[src/rtl/tmr_inj_sched_if.sv]
`timescale 1ns/1ps
`default_nettype none
// ============================================================================
// Module   : tmr_inj_sched_if
// Brief    : Control/status bundle between a campaign host and tmr_inj_sched.
// Revision : 1.0
// ============================================================================
interface tmr_inj_sched_if #(
  parameter int LEN_W  = 8,
  parameter int NWIN_W = 4,
  parameter int CNT_W  = 8
);
  logic              start;
  logic              abort;
  logic [LEN_W-1:0]  win_len;
  logic [LEN_W-1:0]  gap_len;
  logic [NWIN_W-1:0] n_win;
  logic              err_det;

  logic              inj_en;
  logic              busy;
  logic              done;
  logic [NWIN_W-1:0] win_idx;
  logic [CNT_W-1:0]  det_cnt;
  logic [CNT_W-1:0]  miss_cnt;

  modport master (
    output start, abort, win_len, gap_len, n_win, err_det,
    input  inj_en, busy, done, win_idx, det_cnt, miss_cnt
  );

  modport slave (
    input  start, abort, win_len, gap_len, n_win, err_det,
    output inj_en, busy, done, win_idx, det_cnt, miss_cnt
  );
endinterface
`default_nettype wire

[src/rtl/tmr_inj_sched.sv]
`timescale 1ns/1ps
`default_nettype none
// ============================================================================
// Module   : tmr_inj_sched
// Brief    : Injection-window campaign scheduler; classifies each window as
//            detected or missed from the TMR voter mismatch flag.
// Revision : 1.0
// ============================================================================
module tmr_inj_sched #(
  parameter int LEN_W  = 8,
  parameter int NWIN_W = 4,
  parameter int CNT_W  = 8
) (
  input  wire logic        clk,
  input  wire logic        rst,
  tmr_inj_sched_if.slave   bus
);

  typedef enum logic [1:0] {
    ST_IDLE   = 2'd0,
    ST_GAP    = 2'd1,
    ST_INJECT = 2'd2,
    ST_DONE   = 2'd3
  } state_t;

  localparam logic [CNT_W-1:0] c_cnt_max = {CNT_W{1'b1}};
  localparam logic [LEN_W-1:0] c_len_one = LEN_W'(1);

  state_t            r_state;
  logic [LEN_W-1:0]  r_cnt;
  logic [LEN_W-1:0]  r_win_len;
  logic [LEN_W-1:0]  r_gap_len;
  logic [NWIN_W-1:0] r_n_win;
  logic              r_det_flag;
  logic [NWIN_W-1:0] r_win_idx;
  logic [CNT_W-1:0]  r_det_cnt;
  logic [CNT_W-1:0]  r_miss_cnt;
  logic              r_inj_en;
  logic              r_busy;
  logic              r_done;

  state_t            w_state_nxt;
  logic [LEN_W-1:0]  w_cnt_nxt;
  logic [LEN_W-1:0]  w_win_len_nxt;
  logic [LEN_W-1:0]  w_gap_len_nxt;
  logic [NWIN_W-1:0] w_n_win_nxt;
  logic              w_det_flag_nxt;
  logic [NWIN_W-1:0] w_win_idx_nxt;
  logic [CNT_W-1:0]  w_det_cnt_nxt;
  logic [CNT_W-1:0]  w_miss_cnt_nxt;

  logic              w_last;
  logic              w_hit;
  logic              w_last_win;
  logic [LEN_W-1:0]  w_gap_load_new;
  logic [LEN_W-1:0]  w_gap_load;
  logic [LEN_W-1:0]  w_win_load;
  logic [CNT_W-1:0]  w_det_inc;
  logic [CNT_W-1:0]  w_miss_inc;

  // Zero-length fields behave as one cycle so every phase is always visible.
  assign w_gap_load_new = (bus.gap_len == '0) ? c_len_one : bus.gap_len;
  assign w_gap_load     = (r_gap_len == '0)   ? c_len_one : r_gap_len;
  assign w_win_load     = (r_win_len == '0)   ? c_len_one : r_win_len;

  assign w_last     = (r_cnt == c_len_one);
  assign w_hit      = r_det_flag | bus.err_det;
  assign w_last_win = (r_win_idx == (r_n_win - NWIN_W'(1)));
  assign w_det_inc  = (r_det_cnt == c_cnt_max)  ? r_det_cnt  : r_det_cnt + CNT_W'(1);
  assign w_miss_inc = (r_miss_cnt == c_cnt_max) ? r_miss_cnt : r_miss_cnt + CNT_W'(1);

  always_comb begin
    w_state_nxt    = r_state;
    w_cnt_nxt      = r_cnt;
    w_win_len_nxt  = r_win_len;
    w_gap_len_nxt  = r_gap_len;
    w_n_win_nxt    = r_n_win;
    w_det_flag_nxt = r_det_flag;
    w_win_idx_nxt  = r_win_idx;
    w_det_cnt_nxt  = r_det_cnt;
    w_miss_cnt_nxt = r_miss_cnt;

    unique case (r_state)
      ST_IDLE: begin
        if (!bus.abort && bus.start) begin
          w_win_len_nxt  = bus.win_len;
          w_gap_len_nxt  = bus.gap_len;
          w_n_win_nxt    = bus.n_win;
          w_win_idx_nxt  = '0;
          w_det_cnt_nxt  = '0;
          w_miss_cnt_nxt = '0;
          if (bus.n_win == '0) begin
            w_state_nxt = ST_DONE;
          end else begin
            w_state_nxt = ST_GAP;
            w_cnt_nxt   = w_gap_load_new;
          end
        end
      end

      ST_GAP: begin
        if (bus.abort) begin
          w_state_nxt = ST_IDLE;
        end else if (w_last) begin
          w_state_nxt    = ST_INJECT;
          w_cnt_nxt      = w_win_load;
          w_det_flag_nxt = 1'b0;
        end else begin
          w_cnt_nxt = r_cnt - c_len_one;
        end
      end

      ST_INJECT: begin
        // An aborted window is dropped without touching either counter.
        if (bus.abort) begin
          w_state_nxt = ST_IDLE;
        end else begin
          w_det_flag_nxt = w_hit;
          if (w_last) begin
            if (w_hit) begin
              w_det_cnt_nxt = w_det_inc;
            end else begin
              w_miss_cnt_nxt = w_miss_inc;
            end
            w_det_flag_nxt = 1'b0;
            if (w_last_win) begin
              w_state_nxt = ST_DONE;
            end else begin
              w_win_idx_nxt = r_win_idx + NWIN_W'(1);
              w_state_nxt   = ST_GAP;
              w_cnt_nxt     = w_gap_load;
            end
          end else begin
            w_cnt_nxt = r_cnt - c_len_one;
          end
        end
      end

      ST_DONE: begin
        w_state_nxt = ST_IDLE;
      end

      default: begin
        w_state_nxt = ST_IDLE;
      end
    endcase
  end

  // Outputs are decoded from the next state so they line up with the state.
  always_ff @(posedge clk or negedge rst) begin
    if (!rst) begin
      r_state    <= ST_IDLE;
      r_cnt      <= '0;
      r_win_len  <= '0;
      r_gap_len  <= '0;
      r_n_win    <= '0;
      r_det_flag <= 1'b0;
      r_win_idx  <= '0;
      r_det_cnt  <= '0;
      r_miss_cnt <= '0;
      r_inj_en   <= 1'b0;
      r_busy     <= 1'b0;
      r_done     <= 1'b0;
    end else begin
      r_state    <= w_state_nxt;
      r_cnt      <= w_cnt_nxt;
      r_win_len  <= w_win_len_nxt;
      r_gap_len  <= w_gap_len_nxt;
      r_n_win    <= w_n_win_nxt;
      r_det_flag <= w_det_flag_nxt;
      r_win_idx  <= w_win_idx_nxt;
      r_det_cnt  <= w_det_cnt_nxt;
      r_miss_cnt <= w_miss_cnt_nxt;
      r_inj_en   <= (w_state_nxt == ST_INJECT);
      r_busy     <= (w_state_nxt == ST_GAP) || (w_state_nxt == ST_INJECT);
      r_done     <= (w_state_nxt == ST_DONE);
    end
  end

  assign bus.inj_en   = r_inj_en;
  assign bus.busy     = r_busy;
  assign bus.done     = r_done;
  assign bus.win_idx  = r_win_idx;
  assign bus.det_cnt  = r_det_cnt;
  assign bus.miss_cnt = r_miss_cnt;

endmodule
`default_nettype wire

[src/flat_wrapper.sv]
// flat-port wrapper written by rule: the top's interface ports become plain ports
module tmr_inj_sched_flat 
#(
  parameter int LEN_W  = 8,
  parameter int NWIN_W = 4,
  parameter int CNT_W  = 8
)
  (clk, rst, bus_start, bus_abort, bus_win_len, bus_gap_len, bus_n_win, bus_err_det, bus_inj_en, bus_busy, bus_done, bus_win_idx, bus_det_cnt, bus_miss_cnt);
  tmr_inj_sched_if #(.LEN_W(LEN_W), .NWIN_W(NWIN_W), .CNT_W(CNT_W)) bus_i ();
  input  wire logic clk;
  input  wire logic rst;
  input wire logic [$bits(bus_i.start)-1:0] bus_start;
  input wire logic [$bits(bus_i.abort)-1:0] bus_abort;
  input wire logic [$bits(bus_i.win_len)-1:0] bus_win_len;
  input wire logic [$bits(bus_i.gap_len)-1:0] bus_gap_len;
  input wire logic [$bits(bus_i.n_win)-1:0] bus_n_win;
  input wire logic [$bits(bus_i.err_det)-1:0] bus_err_det;
  output wire logic [$bits(bus_i.inj_en)-1:0] bus_inj_en;
  output wire logic [$bits(bus_i.busy)-1:0] bus_busy;
  output wire logic [$bits(bus_i.done)-1:0] bus_done;
  output wire logic [$bits(bus_i.win_idx)-1:0] bus_win_idx;
  output wire logic [$bits(bus_i.det_cnt)-1:0] bus_det_cnt;
  output wire logic [$bits(bus_i.miss_cnt)-1:0] bus_miss_cnt;
  assign bus_i.start = bus_start;
  assign bus_i.abort = bus_abort;
  assign bus_i.win_len = bus_win_len;
  assign bus_i.gap_len = bus_gap_len;
  assign bus_i.n_win = bus_n_win;
  assign bus_i.err_det = bus_err_det;
  assign bus_inj_en = bus_i.inj_en;
  assign bus_busy = bus_i.busy;
  assign bus_done = bus_i.done;
  assign bus_win_idx = bus_i.win_idx;
  assign bus_det_cnt = bus_i.det_cnt;
  assign bus_miss_cnt = bus_i.miss_cnt;
  tmr_inj_sched #(.LEN_W(LEN_W), .NWIN_W(NWIN_W), .CNT_W(CNT_W)) u_core (.clk(clk), .rst(rst), .bus(bus_i));
endmodule
[config.mk]
export PLATFORM = ihp-sg13g2
export DESIGN_NAME = tmr_inj_sched_flat
export DESIGN_NICKNAME = d
export VERILOG_FILES = /design/src/rtl/tmr_inj_sched_if.sv /design/src/rtl/tmr_inj_sched.sv /design/src/flat_wrapper.sv
export SDC_FILE = /design/constraint.sdc
export NUM_CORES = 1
export LEC_CHECK = 0
export BUFFER_PORTS_ARGS = -buffer_cell sg13g2_buf_1
export CAP_MARGIN = 15
export CORE_ASPECT_RATIO = 1.1
export CORE_MARGIN = 20
export CORE_UTILIZATION = 46
export CTS_BUF_LIST = sg13g2_buf_4 sg13g2_buf_8
export DETAILED_ROUTE_END_ITERATION = 16
export PLACE_DENSITY = 0.79
export SETUP_SLACK_MARGIN = 0.3
export SYNTH_ARGS = -nofsm -noshare
export SYNTH_HDL_FRONTEND = slang
export SYNTH_SLANG_ARGS = --single-unit
[constraint.sdc]
create_clock -name clk -period 1.3 [get_ports clk]
set_clock_uncertainty 0.1 [all_clocks]
set_input_delay 0.325 -clock clk [delete_from_list [all_inputs] [get_ports clk]]
set_output_delay 0.325 -clock clk [all_outputs]
set_load 0.02 [all_outputs]
==> flow_summary.json <==
{
  "p_leak_nw": 303,
  "tightest_slew_ns": 0.262,
  "dp_cells": 463,
  "yosys-top-cells-area": "dfrbpq_1, o21ai_1, mux2_1",
  "taps": 0,
  "violations": "setup timing",
  "vias": 3182,
  "hold_viol": 0,
  "nFillCells": 554,
  "syn_nets": 359,
  "max_freq_mhz": 699,
  "cts_tree": "done",
  "layout_setup_ws_ns": -0.130,
  "numCtsBuffers": 9,
  "critPathRequiredTime_ns": 1.31,
  "drive_above_1_share": 0.226,
  "worstHoldStart": "bus_win_len[2]",
  "grt_max_degree": 9,
  "setup-violations-final": 29,
  "ys_ff_latch": 54,
  "clockBufferDepth": 2,
  "port_buffers": 47,
  "layout_commonest_cell": "buf_1",
  "r2r_start": "u_core.r_n_win[2]$_DFFE_PN0P_",
  "ant_nets": 0,
  "stdcell_count": 499,
  "start_util": 0.480,
  "drt_iter0_markers": 241,
  "synthDominantCellAreaShare": 0.485,
  "rows": 29,
  "grt.total_usage": 0.0790,
  "finalCritPeriodShare": 1.10,
  "synth_area_um2": 5460,
  "antenna_cells": 0,
  "nets": 519,
  "die_area_um2": 22200,
  "rsz0062_at_grt": "true",
  "wl_metal2_um": 6970,
  "drv_fanout": 0,
  "clk_latency_ns": 0.24,
  "overflow": 0,
  "synth.distinct_cells": 30,
  "power.density_nw_per_um2": 537,
  "ios": 48,
  "status": "complete, but fails checks",
  "final_cell_mix": "buf_1, o21ai_1, buf_8, dfrbpq_1, dfrbpq_2",
  "via_per_inst": 6.38,
  "hpwl_um": 9570,
  "hold_depth": 2,
  "coreArea_um2": 11400,
  "ys_seq_area_frac": 0.485,
  "root_buffer": "buf_4",
  "wl_per_cell_um": 26.1,
  "cp-end-kind": "flop",
  "avgSynthCellArea_um2": 16.3,
  "seqCellArea_um2": 2690,
  "drv_slew": 0,
  "startpoint": "u_core.r_n_win[2]$_DFFE_PN0P_",
  "yosysWarningCount": 1,
  "min_to": "u_core.r_win_len[2]$_DFFE_PN0P_",
  "ir_worst_vdd_uv": 7360,
  "min_period_ns": 1.43,
  "r2r_slack_ns": -0.13,
  "die_y_um": 154,
  "metal3WireLength_um": 5030,
  "htreeDepth": 3,
  "worstSetupStartpointType": "flop",
  "wirelength_um": 13000,
  "whs_ns": 0.170,
  "area_delta_synth_final_pct": 37.5,
  "gp_congestion": 0.489,
  "holdBufCountCts": 0,
  "grt_first_pass_wirelength_um": 19700,
  "cts.sinks": 54,
  "antenna_found_initial": 0,
  "synth_cells": 334,
  "drt_pass1_iterations": 4,
  "hold_path.class": "in -> reg",
  "synth_top_area_cell": "dfrbpq_1",
  "r2r-end": "u_core.r_cnt[2]$_DFFE_PN0P_",
  "die_x_um": 144,
  "rr_worst_depth": 8,
  "slew_headroom": 0.895,
  "drv_cap": 0,
  "crit_arrival_ns": 1.44,
  "drc": 0,
  "multi_input_area_um2": 2650,
  "first_global_vias": 3018,
  "metal4_length_um": 935,
  "path_class": "reg -> reg",
  "crit_fanout": 3,
  "clkTransAtPathRegs_ns": 0.05
}
[repair_timing]
action | CTS | global route
hold endpoints to repair | 0 | 0
pin swaps | 17 | 19
endpoints found under the setup margin | 74 | 76
gates resized for setup | 90 | 21
setup buffers | 10 | 10
[cell type report]
| class | count | area share |
|---|---|---|
| inverter | 17 | 0.0133 |
| clock inverter | 7 | 0.00508 |
| clock buffer | 9 | 0.0174 |
| sequential | 54 | 0.359 |
| timing repair buffer | 165 | 0.252 |
| multi-input combinational | 247 | 0.354 |
[worst max-delay path by stage]
stage	endpoint	slack, ns	depth (start not counted)
4_1_cts	u_core.r_cnt[2]$_DFFE_PN0P_	-0.08	8
2_1_floorplan	u_core.r_cnt[0]$_DFFE_PN0P_	-0.10	8
3_3_place_gp	u_core.r_win_len[4]$_DFFE_PN0P_	-0.18	6
6_report	u_core.r_cnt[2]$_DFFE_PN0P_	-0.13	8
3_5_place_dp	u_core.r_win_len[4]$_DFFE_PN0P_	-0.20	6
5_1_grt	u_core.r_cnt[5]$_DFFE_PN0P_	-0.20	8
[synth_stat cells, drive strengths merged]
cell / number
a21o: 8
a21oi: 24
a221oi: 7
a22oi: 10
and2: 16
and3: 2
buf: 16
dfrbpq: 54
inv: 17
mux2: 20
nand2: 18
nand2b: 6
nand3: 7
nand3b: 4
nand4: 3
nor2: 24
nor2b: 4
nor3: 10
nor4: 8
o21ai: 49
or2: 10
or3: 4
or4: 8
xnor2: 4
xor2: 1
[flip-flops by register name, indices dropped and copies added, names as in the netlist]
signal               flops
u_core.r_gap_len         8
u_core.bus.win_idx       4
u_core.r_state           2
u_core.r_n_win           4
u_core.bus.busy          1
u_core.bus.det_cnt       8
u_core.bus.done          1
u_core.r_det_flag        1
u_core.bus.miss_cnt      8
u_core.bus.inj_en        1
u_core.r_cnt             8
u_core.r_win_len         8
[logic make-up after synthesis]
kind of cell | after synthesis | share of synthesized area
buffers and inverters | 33 | 0.0409
and+or+nand+nor | 124 | 0.215
xor gates and xnor gates | 5 | 0.0133
muxes | 20 | 0.0665
AOI/OAI and AO/OA | 98 | 0.180
DFF | 54 | 0.485
[through the flow]
step                      TNS, ns  area [um^2]   util  power, mW  worst slack, ns
after floorplan            -0.763         5540      -       3.02           -0.100
final                       -2.27         7500  0.660       4.03           -0.130
after CTS                   -1.11         7250  0.638       4.01          -0.0831
after detailed placement    -4.93         6470  0.569       3.31           -0.204
after global routing        -4.62         7500  0.660       4.18           -0.199
after global placement      -3.96         6470  0.569       3.28           -0.183
[report_power, final]
group | internal [mW] | total (mW) | switching [mW]
Clock | 0.272 | 0.631 | 0.359
Sequential | 2.53 | 2.65 | 0.118
Combinational | 0.374 | 0.748 | 0.374
[layer usage]
| metal | vias to the layer above | track usage | part of all wire |
|---|---|---|---|
| Metal5 | - | 0 | 0.0076 |
| Metal4 | 12 | 0.00657 | 0.072 |
| Metal3 | 162 | 0.111 | 0.39 |
| Metal2 | 1443 | 0.209 | 0.54 |
| Metal1 | 1565 | - | - |
[worst max-delay path, cell delays in order (launching register included)]
cell and delay (ns):
dfrbpq_2 0.20, xor2_1 0.16, nor2_1 0.07, a221oi_1 0.15
buf_2 0.12, o21ai_1 0.10, buf_2 0.11, or4_1 0.20
a22oi_1 0.09
Note: power is estimated with default switching activity, not from simulation.
